### src/rtl/seg_disp_arbiter_if.sv
// Requester/display-side signal bundle for the 7-segment display arbiter.
// master = requesters and display driver, slave = the arbiter.
interface seg_disp_arbiter_if;
  logic [2:0]  req;
  logic [15:0] din0;
  logic [15:0] din1;
  logic [15:0] din2;
  logic [2:0]  gnt;
  logic [1:0]  owner;
  logic [15:0] disp_x;
  logic        disp_en;
  logic        switch_pulse;

  modport master (
    output req, din0, din1, din2,
    input  gnt, owner, disp_x, disp_en, switch_pulse
  );

  modport slave (
    input  req, din0, din1, din2,
    output gnt, owner, disp_x, disp_en, switch_pulse
  );
endinterface

### src/rtl/seg_disp_arbiter.sv
// Round-robin owner selection for a shared 4-digit 7-segment display, with a
// minimum dwell time so each granted value stays on screen long enough to read.
module seg_disp_arbiter #(
  parameter int DWELL = 50000000,
  parameter int CNT_W = 26
) (
  input logic             clk,
  input logic             clr,
  seg_disp_arbiter_if.slave bus
);

  localparam int                 DATA_W  = 16;
  localparam logic [1:0]         NO_OWN  = 2'd3;
  localparam logic [CNT_W-1:0]   CNT_MAX = CNT_W'(DWELL - 1);

  typedef enum logic {
    IDLE,
    GRANT
  } state_t;

  state_t              state, state_n;
  logic [1:0]          owner_q, owner_n;
  logic [1:0]          last, last_n;
  logic [CNT_W-1:0]    cnt, cnt_n;
  logic [2:0]          gnt_q;
  logic [DATA_W-1:0]   disp_q, disp_n;
  logic                en_q;
  logic                pulse_q, pulse_n;
  logic [2:0]          others;
  logic [2:0]          pick;

  // {found, index}: first set bit of r searching ptr+1, ptr+2, ptr (mod 3)
  function automatic logic [2:0] rr_pick(input logic [2:0] r, input logic [1:0] ptr);
    logic [1:0] c;
    rr_pick = 3'b000;
    c = ptr;
    for (int i = 0; i < 3; i++) begin
      c = (c == 2'd2) ? 2'd0 : c + 2'd1;
      if (r[c] && !rr_pick[2]) rr_pick = {1'b1, c};
    end
  endfunction

  // The current owner is masked out, so "next requester" never re-picks it;
  // on a voluntary release its req bit is already clear anyway.
  assign others = bus.req & ~gnt_q;
  assign pick   = rr_pick(others, last);

  always_comb begin
    state_n = state;
    owner_n = owner_q;
    last_n  = last;
    cnt_n   = cnt;
    pulse_n = 1'b0;
    case (state)
      IDLE: begin
        if (pick[2]) begin
          state_n = GRANT;
          owner_n = pick[1:0];
          last_n  = pick[1:0];
          cnt_n   = '0;
          pulse_n = 1'b1;
        end
      end
      GRANT: begin
        if (!bus.req[owner_q] || (cnt == CNT_MAX)) begin
          if (pick[2]) begin
            owner_n = pick[1:0];
            last_n  = pick[1:0];
            cnt_n   = '0;
            pulse_n = 1'b1;
          end else if (!bus.req[owner_q]) begin
            state_n = IDLE;
            owner_n = NO_OWN;
            cnt_n   = '0;
            pulse_n = 1'b1;
          end
        end else begin
          cnt_n = cnt + 1'b1;
        end
      end
      default: begin
        state_n = IDLE;
        owner_n = NO_OWN;
      end
    endcase

    // Display follows the post-edge owner; with no owner the last value holds
    case (owner_n)
      2'd0:    disp_n = bus.din0;
      2'd1:    disp_n = bus.din1;
      2'd2:    disp_n = bus.din2;
      default: disp_n = disp_q;
    endcase
  end

  always_ff @(posedge clk) begin
    if (clr) begin
      state   <= IDLE;
      owner_q <= NO_OWN;
      last    <= 2'd2;
      cnt     <= '0;
      gnt_q   <= 3'b000;
      disp_q  <= '0;
      en_q    <= 1'b0;
      pulse_q <= 1'b0;
    end else begin
      state   <= state_n;
      owner_q <= owner_n;
      last    <= last_n;
      cnt     <= cnt_n;
      gnt_q   <= (owner_n == NO_OWN) ? 3'b000 : (3'b001 << owner_n);
      disp_q  <= disp_n;
      en_q    <= (owner_n != NO_OWN);
      pulse_q <= pulse_n;
    end
  end

  assign bus.gnt          = gnt_q;
  assign bus.owner        = owner_q;
  assign bus.disp_x       = disp_q;
  assign bus.disp_en      = en_q;
  assign bus.switch_pulse = pulse_q;

endmodule
### src/flat_wrapper.sv
// flat-port wrapper written by rule: the top's interface ports become plain ports
module seg_disp_arbiter_flat 
#(
  parameter int DWELL = 50000000,
  parameter int CNT_W = 26
)
  (clk, clr, bus_req, bus_din0, bus_din1, bus_din2, bus_gnt, bus_owner, bus_disp_x, bus_disp_en, bus_switch_pulse);
  seg_disp_arbiter_if bus_i ();
  input logic clk;
  input logic clr;
  input wire logic [$bits(bus_i.req)-1:0] bus_req;
  input wire logic [$bits(bus_i.din0)-1:0] bus_din0;
  input wire logic [$bits(bus_i.din1)-1:0] bus_din1;
  input wire logic [$bits(bus_i.din2)-1:0] bus_din2;
  output wire logic [$bits(bus_i.gnt)-1:0] bus_gnt;
  output wire logic [$bits(bus_i.owner)-1:0] bus_owner;
  output wire logic [$bits(bus_i.disp_x)-1:0] bus_disp_x;
  output wire logic [$bits(bus_i.disp_en)-1:0] bus_disp_en;
  output wire logic [$bits(bus_i.switch_pulse)-1:0] bus_switch_pulse;
  assign bus_i.req = bus_req;
  assign bus_i.din0 = bus_din0;
  assign bus_i.din1 = bus_din1;
  assign bus_i.din2 = bus_din2;
  assign bus_gnt = bus_i.gnt;
  assign bus_owner = bus_i.owner;
  assign bus_disp_x = bus_i.disp_x;
  assign bus_disp_en = bus_i.disp_en;
  assign bus_switch_pulse = bus_i.switch_pulse;
  seg_disp_arbiter #(.DWELL(DWELL), .CNT_W(CNT_W)) u_core (.clk(clk), .clr(clr), .bus(bus_i));
endmodule
### config.mk
export PLATFORM = asap7
export DESIGN_NAME = seg_disp_arbiter_flat
export DESIGN_NICKNAME = d
export VERILOG_FILES = /design/src/rtl/seg_disp_arbiter_if.sv /design/src/rtl/seg_disp_arbiter.sv /design/src/flat_wrapper.sv
export SDC_FILE = /design/constraint.sdc
export NUM_CORES = 1
export LEC_CHECK = 0
export BUFFER_PORTS_ARGS = -buffer_cell BUFx3_ASAP7_75t_R
export CORE_ASPECT_RATIO = 1.2
export CORE_MARGIN = 2
export CORE_UTILIZATION = 50
export CORNER = BC
export CTS_BUF_LIST = BUFx16f_ASAP7_75t_R
export DETAILED_ROUTE_END_ITERATION = 16
export PLACE_DENSITY_LB_ADDON = 0.25
export SYNTH_ARGS = -nofsm -noshare
export SYNTH_HDL_FRONTEND = slang
export SYNTH_SLANG_ARGS = --single-unit
### constraint.sdc
# times in ps, capacitances in fF
create_clock -name clk -period 675 [get_ports clk]
set_input_delay 67.5 -clock clk [delete_from_list [all_inputs] [get_ports clk]]
set_output_delay 67.5 -clock clk [all_outputs]
set_load 2 [all_outputs]
==> impl_metrics.ini, run 1 <==
[layout]
multiInputGateArea_um2 = 23.0
layout.area.seq_um2 = 15.2
final_net_count = 438
diode_count = 0
fillCellCount = 453
post-route-util_pct = 62.7
flow.area_growth_from_synthesis_pct = 21.1
post_route_cells_drive_above_1_share_pct = 47.4

[worst_setup_path]
reg2reg_depth = 7
cp.depth = 7
critical_path.max_fanout = 35
regToRegStartpoint = u_core.cnt[0]$_SDFFE_PP0P_
end_of_the_worst_register_to_register_path = u_core.bus.disp_x[11]$_SDFFE_PP0P_
critical_path_required_ps = 699
cp_num_buf_inv = 0
data_arrival_time_at_the_worst_slack_endpoint_ps = 353
timing.critical_path.from_type = flip-flop
reg2reg_slack_ps = 346
cp_top_family = simple AND/OR/NAND/NOR gates
type_of_the_worst_setup_path = reg2reg
end_kind = flip-flop
critical_path.cell_chain = OR3x1 > OR2x4 > OR4x1 > AO33x2 > NOR2x2 > OR2x2 > AO32x1
timing.critical_path.from = u_core.cnt[0]$_SDFFE_PP0P_
crit_slowest_cell = NOR2x2_ASAP7_75t_R
critical_path.max_stage_delay_ps = 61

[placement]
dp.final_hpwl_um = 686
io_buffer_count = 75
gp_routability_congestion = 0.544

[global_route]
first_global_vias = 2928
grt-ovfl-total = 0
pin_count_of_the_biggest_net_entering_global_routing = 36
track_usage_pct = 6.09
wire_length_of_the_first_global_routing_pass_um = 1380

[synthesis]
netlist.area_leader.share_pct = 36.7
synth.net_count = 374
synthCells = 321
synth-warning-count = 1
synthDominantAreaCellType = DFFHQNx1_ASAP7_75t_R
synth.cell_area_um2 = 41.3
synth.top_cells.by_count = DFFHQNx1_ASAP7_75t_R (52), AO21x1_ASAP7_75t_R (40), OA21x2_ASAP7_75t_R (36)
async_flop_share_pct = 0
syn_area_per_cell_um2 = 0.129
synth-seq-area-share_pct = 36.7
ys_ff_latch = 52
synth_top_cells_by_area = DFFHQNx1_ASAP7_75t_R (37%), OA21x2_ASAP7_75t_R (8.9%), AO21x1_ASAP7_75t_R (8.5%)
synth_top_flop_cell = DFFHQNx1_ASAP7_75t_R
yosysMostFrequentCell = DFFHQNx1_ASAP7_75t_R
netlist-cell-type-count = 35

[routing]
vias = 3053
antenna_left = 0
drt_first_pass_iters = 2
routedWlPerCell_um = 1.93
avgViaCountPerCell = 6.67
drt_first_iter_violations = 136
detail_route.drc_violations = 0
totalWireLength_um = 884

[timing]
setup_viol = 0
min_period_over_period_pct = 48.7
timing.final.max_slew_violations = 0
grt_setup_unrepaired = no
totalNegativeSetupSlack_ps = 0
achievable-frequency_mhz = 3040
relSlewSlack_pct = 60.7
hold_viol = 0
min_period_ps = 329
finalClockSkew_ps = 3.49
max_slew.worst_pin.slew_ps = 126

[clock_network]
clock_tree_from_tritoncts = done
cts.clk_slew.worst_paths_ps = 10
cts_num_sinks = 52
ctsRootBufferMaster = BUFx16f_ASAP7_75t_R
cts.path.max_buffers = 2
cts-buffers-inserted = 5
cts_post_setup_buffers_inserted = 0
ctsResizeCount = 0
clk-insertion-delay-late_ps = 34
htreeDepth = 2
holdBufCountCts = 0

[floorplanning]
fp.dieArea_um2 = 172
floorplan.io_pins = 76
dieWidth_um = 12.3
std_cell_rows = 36
floorplan.initialDensity_pct = 51.8
core_region_area_um2 = 79.8
chipHeight_um = 14.0

[power_and_ir_drop]
power.density_cell_area_mw_per_mm2 = 7860
combinationalPowerShare_pct = 34.2
power.static_leakage_nw = 31.7
power_frac_seq_pct = 37.3
power.share.clock_pct = 28.5
intPower_w = 0.000280
netSwitchingFraction_pct = 28.9
vdd.ir_drop.worst_mv = 2.27
total_switching_power_w = 0.000114

[run]
drv.max_cap_violation_count = 0

[min_path]
min_from = u_core.cnt[23]$_SDFFE_PP0P_
worst_hold_path_type = reg2reg
hold-path-cell-count = 1
whs_endpoint = u_core.cnt[23]$_SDFFE_PP0P_

[outcome]
outcome = complete, no violations
## area by class of cell
type | instances | area share, %
inverter | 33 | 2.88
timing repair buffer | 75 | 13.1
sequential | 52 | 30.3
clock buffer | 5 | 3.21
multi-input combinational | 218 | 46.0
clock inverter | 3 | 0.291
tap | 72 | 4.20
## power by group through the flow
stage	Sequential [W]	Clock, W	Combinational, W
floorplan	0.000148	0	0.000107
global placement	0.000150	0	0.000134
detailed placement	0.000150	0	0.000135
CTS	0.000147	0.000113	0.000135
global route	0.000147	0.000117	0.000141
finish	0.000147	0.000112	0.000134
## per-stage QoR
| step | worst slack (ps) | instances | cell area, um2 | total power, W | hold slack (ps) |
|---|---|---|---|---|---|
| floorplan | 407 | 321 | 41.3 | 0.000255 | 37.9 |
| global placement | 340 | 450 | 48.3 | 0.000284 | 39.0 |
| detailed placement | 337 | 450 | 48.3 | 0.000285 | 39.5 |
| CTS | 350 | 458 | 50.0 | 0.000396 | 39.8 |
| global route | 336 | 458 | 50.0 | 0.000405 | 41.8 |
| finish | 346 | 458 | 50.0 | 0.000393 | 39.8 |
## worst max path at each step
stage                                               to  slack [ps]
CTS                 u_core.bus.disp_x[11]$_SDFFE_PP0P_         350
global placement    u_core.bus.disp_x[11]$_SDFFE_PP0P_         340
detailed placement  u_core.bus.disp_x[11]$_SDFFE_PP0P_         337
floorplan                  u_core.cnt[18]$_SDFFE_PP0P_         407
global route        u_core.bus.disp_x[11]$_SDFFE_PP0P_         336
finish              u_core.bus.disp_x[11]$_SDFFE_PP0P_         346
## per-layer routing
layer | up-vias | global-route usage (%) | wire [um]
M1 | 1250 | - | -
M2 | 1608 | 13.4 | 354
M3 | 150 | 12.0 | 407
M4 | 43 | 1.89 | 74
M5 | 2 | 2.31 | 47
M6 | 0 | 0 | 0
M7 | - | 0 | 0
## cell usage in the layout, fill, tap and decap left out
| master | n |
|---|---|
| BUFx16f_ASAP7_75t_R | 5 |
| INVx1_ASAP7_75t_R | 35 |
| AO22x2_ASAP7_75t_R | 15 |
| OR5x1_ASAP7_75t_R | 1 |
| NOR2x2_ASAP7_75t_R | 1 |
| OA211x2_ASAP7_75t_R | 5 |
| DFFHQNx1_ASAP7_75t_R | 52 |
| NOR2x1_ASAP7_75t_R | 6 |
| AND2x4_ASAP7_75t_R | 2 |
| BUFx3_ASAP7_75t_R | 75 |
| AND3x2_ASAP7_75t_R | 2 |
| OA31x2_ASAP7_75t_R | 1 |
| OR2x2_ASAP7_75t_R | 5 |
| AOI21x1_ASAP7_75t_R | 4 |
| AO32x1_ASAP7_75t_R | 1 |
| NAND2x1_ASAP7_75t_R | 11 |
| AND3x1_ASAP7_75t_R | 18 |
| AND2x2_ASAP7_75t_R | 14 |
| OR2x4_ASAP7_75t_R | 4 |
| NOR3x1_ASAP7_75t_R | 3 |
| XOR2x2_ASAP7_75t_R | 6 |
| OR4x1_ASAP7_75t_R | 7 |
| AO33x2_ASAP7_75t_R | 1 |
| OA21x2_ASAP7_75t_R | 36 |
| OAI21x1_ASAP7_75t_R | 11 |
| OR3x4_ASAP7_75t_R | 2 |
| AO21x1_ASAP7_75t_R | 40 |
| AO222x2_ASAP7_75t_R | 1 |
| AO211x2_ASAP7_75t_R | 2 |
| AND4x1_ASAP7_75t_R | 3 |
| OR3x2_ASAP7_75t_R | 4 |
| INVx2_ASAP7_75t_R | 1 |
| XNOR2x2_ASAP7_75t_R | 1 |
| OR3x1_ASAP7_75t_R | 11 |
## state kept, by name (all words and copies together), names as in the netlist
| register | cells |
|---|---|
| u_core.bus.disp_en | 1 |
| u_core.bus.disp_x | 16 |
| u_core.bus.gnt | 3 |
| u_core.bus.owner | 2 |
| u_core.bus.switch_pulse | 1 |
| u_core.cnt | 26 |
| u_core.last | 2 |
| u_core.state | 1 |
## logic make-up after synthesis
| logic type | synth area share, % |
|---|---|
| buf+inv | 7.55 |
| xor+xnor | 2.72 |
| compound gates | 31.0 |
| flops | 36.7 |
| simple gates | 22.0 |
No activity file was read; power rests on OpenSTA's default activity.
==> run 2, diff against run 1 <==
CORE_UTILIZATION = 49   (was 50)
clock period = 280 ps   (was 675 ps; I/O delays follow)
==> run 2 against run 1 <==
  * Sequential cell count did not move
  * Sequential share of layout area fell by 1.1 points
  * Non-clock buffer count up 18
  * Register-to-register slack got worse by 330 ps
  * Cell count increased by 3.9%
  * Clock power increased by 140%
  * Global-route usage up 0.15 points
  * Critical endpoint is now u_core.bus.disp_x[8]$_SDFFE_PP0P_
  * Largest power group unchanged
==> impl_metrics.ini, run 2 (synthesis gave the netlist of run 1 again) <==
[outcome]
outcome = complete, no violations

[clock_network]
htreeDepth = 2
ctsRootBufferMaster = BUFx16f_ASAP7_75t_R
ctsResizeCount = 0
cts.path.max_buffers = 2
clk-insertion-delay-late_ps = 33
cts_num_sinks = 52
cts-buffers-inserted = 5
clock_tree_from_tritoncts = done
holdBufCountCts = 0
cts_post_setup_buffers_inserted = 0
cts.clk_slew.worst_paths_ps = 9

[routing]
detail_route.drc_violations = 0
vias = 3158
m4RoutedLength_um = 84
wl_m2_um = 369
avgViaCountPerCell = 6.63
drt_first_iter_violations = 62
dr_wl_m3_um = 409
antenna_left = 0
totalWireLength_um = 911
routedWlPerCell_um = 1.91
drt_first_pass_iters = 4

[worst_setup_path]
cp_num_buf_inv = 1
data_arrival_time_at_the_worst_slack_endpoint_ps = 290
end_kind = flip-flop
critical_path_required_ps = 303
crit_slowest_cell = AO33x2_ASAP7_75t_R
cp_top_family = simple AND/OR/NAND/NOR gates
critical_path.max_stage_delay_ps = 43
critical_path.cell_chain = OR3x1 > OR2x4 > OR4x1 > AO33x2 > NOR2x2 > BUFx6f > AO21x1 > AO22x2
critical_path.max_fanout = 35
type_of_the_worst_setup_path = reg2reg
timing.critical_path.from_type = flip-flop

[timing]
finalWorstSetupSlack_ps = 13.3
hold_viol = 0
min_period_ps = 267
achievable-frequency_mhz = 3750
timing.final.max_slew_violations = 0
grt_setup_unrepaired = no
min_period_over_period_pct = 95.3
totalNegativeSetupSlack_ps = 0
setup_viol = 0
relSlewSlack_pct = 79.5
final.hold.worst_slack_ps = 9.58
finalClockSkew_ps = 2.80
max_slew.worst_pin.slew_ps = 65.5

[placement]
gp_routability_congestion = 0.533
dpl-instance-area_um2 = 50.2
io_buffer_count = 75
dp.final_hpwl_um = 719
pre_cts_ws_ps = 15.4
dp.cells = 468

[global_route]
pin_count_of_the_biggest_net_entering_global_routing = 36
grt-ovfl-total = 0
wire_length_of_the_first_global_routing_pass_um = 1440
first_global_vias = 2971
track_usage_pct = 6.24

[power_and_ir_drop]
netSwitchingFraction_pct = 28.7
power_frac_seq_pct = 36.3
power.density_cell_area_mw_per_mm2 = 18600
vdd.ir_drop.worst_mv = 6.00
combinationalPowerShare_pct = 35.7
power.static_leakage_nw = 34.1
total_switching_power_w = 0.000277
power.share.clock_pct = 27.9
intPower_w = 0.000690

[floorplanning]
floorplan.io_pins = 76
chipHeight_um = 14.1
fp.dieArea_um2 = 174
core_region_area_um2 = 80.8
dieWidth_um = 12.4
std_cell_rows = 36
floorplan.initialDensity_pct = 51.1

[layout]
final_net_count = 456
fin_cells = 476
final_cell_area_um2 = 51.9
largest_register = u_core.cnt
layout.area.seq_um2 = 15.2
post_route_cells_drive_above_1_share_pct = 49.8
max_ffs_per_register = 26
most_common_library_cell_in_the_layout_ignoring_fill_and_taps = BUFx3_ASAP7_75t_R
fillCellCount = 423
multiInputGateArea_um2 = 23.0
final_cell_mix = BUFx3_ASAP7_75t_R (88), DFFHQNx1_ASAP7_75t_R (52), AO21x1_ASAP7_75t_R (40)
flow.area_growth_from_synthesis_pct = 25.7
diode_count = 0

[run]
drv.max_cap_violation_count = 0

[min_path]
worst_hold_path_type = in2reg
## run 2: through the flow
step,utilization [%],power [W]
2_1_floorplan,-,0.000614
3_3_place_gp,62.0,0.000704
3_5_place_dp,62.0,0.000706
4_1_cts,64.2,0.000973
5_1_grt,64.2,0.000994
6_report,64.2,0.000967
## run 2: worst paths after layout
kind	start	cells after the start	endpoint	slack (ps)
max	u_core.cnt[1]$_SDFFE_PP0P_	8	u_core.bus.disp_x[8]$_SDFFE_PP0P_	13
min	clr	2	u_core.last[0]$_SDFFE_PP0P_	10
min reg2reg	u_core.cnt[23]$_SDFFE_PP0P_	1	u_core.cnt[23]$_SDFFE_PP0P_	40
max reg2reg	u_core.cnt[1]$_SDFFE_PP0P_	8	u_core.bus.disp_x[8]$_SDFFE_PP0P_	13
## run 2: power groups by stage
| stage | sequential [W] | combinational [W] | clock [W] |
|---|---|---|---|
| floorplan | 0.000357 | 0.000257 | 0 |
| global route | 0.000352 | 0.000362 | 0.000280 |
| detailed placement | 0.000359 | 0.000347 | 0 |
| finish | 0.000351 | 0.000345 | 0.000270 |
| global placement | 0.000359 | 0.000345 | 0 |
| CTS | 0.000352 | 0.000348 | 0.000273 |
## run 2: area by class of cell
type | count | area share [%]
clock buffers | 5 | 3.09
clock inverters | 3 | 0.281
inverters | 33 | 2.78
multi-input cells | 218 | 44.4
flip-flops and latches | 52 | 29.2
well taps | 72 | 4.04
repair buffers | 93 | 16.2
## run 2: layer usage
layer / GRT usage [%] / vias to the layer above / share of wire (%)
M1: - / 1286 / -
M2: 14.3 / 1650 / 41
M3: 12.0 / 179 / 45
M4: 1.94 / 43 / 9.2
M5: 2.20 / 0 / 5.2
M6: 0 / 0 / 0
M7: 0 / - / 0
## run 2: worst reg2reg max path: cells and delay by family, from the launching register on
family	cells	stage delay [ps]
buf+inv	1	19
flops	1	43
compound gates	3	94
simple gates	4	103
==> run 3, diff against run 2 <==
CORE_UTILIZATION = 30   (was 49)
==> run 3 against run 2 <==
  * Power increased by 0.77%
  * Worst hold slack improved by 2.0 ps
  * Clock skew increased by 0.085 ps
==> impl_metrics.ini, run 3 (synthesis gave the netlist of run 1 again) <==
[outcome]
outcome = complete, no violations

[min_path]
hold-path-cell-count = 2
whs_endpoint = u_core.last[0]$_SDFFE_PP0P_
worst_hold_path_type = in2reg
min_from = clr

[timing]
hold_viol = 0
timing.final.max_slew_violations = 0
totalNegativeSetupSlack_ps = 0
finalWorstSetupSlack_ps = 20.7
finalClockSkew_ps = 2.88
achievable-frequency_mhz = 3860
min_period_over_period_pct = 92.6
min_period_ps = 259
max_slew.worst_pin.slew_ps = 59.4
setup_viol = 0
relSlewSlack_pct = 81.4
grt_setup_unrepaired = no

[global_route]
pin_count_of_the_biggest_net_entering_global_routing = 19
wire_length_of_the_first_global_routing_pass_um = 1490
grt-ovfl-total = 0
track_usage_pct = 4.60
first_global_vias = 2911

[worst_setup_path]
reg2reg_depth = 8
reg2reg_slack_ps = 21
type_of_the_worst_setup_path = reg2reg
critical_path.max_fanout = 12
timing.critical_path.from_type = flip-flop
critical_path_required_ps = 308
end_kind = flip-flop
regToRegStartpoint = u_core.cnt[4]$_SDFFE_PP0P_
end_of_the_worst_register_to_register_path = u_core.bus.disp_x[5]$_SDFFE_PP0P_
data_arrival_time_at_the_worst_slack_endpoint_ps = 287
timing.critical_path.from = u_core.cnt[4]$_SDFFE_PP0P_

[routing]
vias = 3094
totalWireLength_um = 970
avgViaCountPerCell = 6.19
wl_m2_um = 431
dr_wl_m3_um = 427
drt_first_iter_violations = 80
drt_first_pass_iters = 3
m4RoutedLength_um = 83
routedWlPerCell_um = 1.94
antenna_left = 0
detail_route.drc_violations = 0

[layout]
flow.area_growth_from_synthesis_pct = 27.6
final_cell_mix = BUFx3_ASAP7_75t_R (91), DFFHQNx1_ASAP7_75t_R (52), AO21x1_ASAP7_75t_R (40)
fillCellCount = 651
max_ffs_per_register = 26
largest_register = u_core.cnt
post-route-util_pct = 39.0
post_route_cells_drive_above_1_share_pct = 50.5
most_common_library_cell_in_the_layout_ignoring_fill_and_taps = BUFx3_ASAP7_75t_R
diode_count = 0
fin_cells = 500
final_net_count = 458

[floorplanning]
floorplan.io_pins = 76
core_region_area_um2 = 135
floorplan.initialDensity_pct = 30.6
chipHeight_um = 16.9
fp.dieArea_um2 = 248
dieWidth_um = 14.7
std_cell_rows = 47

[clock_network]
cts-buffers-inserted = 5
clock_tree_from_tritoncts = done
ctsRootBufferMaster = BUFx16f_ASAP7_75t_R
holdBufCountCts = 0
cts_post_setup_buffers_inserted = 0
clk-insertion-delay-late_ps = 34
cts.path.max_buffers = 2
cts_num_sinks = 52
cts.clk_slew.worst_paths_ps = 10
ctsResizeCount = 0
htreeDepth = 2

[placement]
io_buffer_count = 75
dp.final_hpwl_um = 766
gp_routability_congestion = 0.539
dp.cells = 492
pre_cts_ws_ps = 18.4

[power_and_ir_drop]
power.static_leakage_nw = 34.3
power.density_cell_area_mw_per_mm2 = 18500
vdd.ir_drop.worst_mv = 5.39

[run]
drv.max_cap_violation_count = 0
run 3: worst max path at each step:
stage | end
detailed placement | u_core.cnt[18]$_SDFFE_PP0P_
global placement | u_core.cnt[18]$_SDFFE_PP0P_
global route | u_core.bus.disp_x[7]$_SDFFE_PP0P_
CTS | u_core.cnt[21]$_SDFFE_PP0P_
floorplan | u_core.cnt[18]$_SDFFE_PP0P_
finish | u_core.bus.disp_x[5]$_SDFFE_PP0P_
run 3: where the power goes:
group | internal [W] | switching, W
registers | 0.000336 | 0.0000149
logic | 0.000188 | 0.000161
clock network | 0.000166 | 0.000108
total | 0.000690 | 0.000284
run 3: per-layer routing:
layer / GRT usage, % / up-vias / share of wire [%]
M7: 0 / - / 0
M6: 0 / 0 / 0
M5: 1.31 / 0 / 2.8
M4: 1.78 / 25 / 8.6
M3: 8.35 / 141 / 44
M2: 11.1 / 1638 / 44
M1: - / 1290 / -
run 3: layout make-up:
type,instances,area [um2],area share (%)
multi-input cells,218,23.0,43.7
flip-flops and latches,52,15.2,28.8
inverters,33,1.44,2.74
repair buffers,95,8.54,16.2
clock inverters,3,0.175,0.332
clock buffers,5,1.60,3.04
well taps,94,2.74,5.20
run 3: critical path: stages (launching register included):
cell and delay (ps):
DFFHQNx1_ASAP7_75t_R 43, OR4x1_ASAP7_75t_R 34, OR2x4_ASAP7_75t_R 30, OR4x1_ASAP7_75t_R 27
AO33x2_ASAP7_75t_R 38, BUFx3_ASAP7_75t_R 24, OA21x2_ASAP7_75t_R 20, AO21x1_ASAP7_75t_R 16
AO22x2_ASAP7_75t_R 19
run 3: per-stage QoR:
| step | total power (W) | hold slack [ps] | instance area, um2 |
|---|---|---|---|
| global route | 0.00100 | 11.3 | 52.7 |
| detailed placement | 0.000710 | 39.6 | 50.9 |
| floorplan | 0.000614 | 37.9 | 41.3 |
| finish | 0.000974 | 11.6 | 52.7 |
| CTS | 0.000982 | 10.6 | 52.7 |
| global placement | 0.000710 | 39.3 | 50.9 |
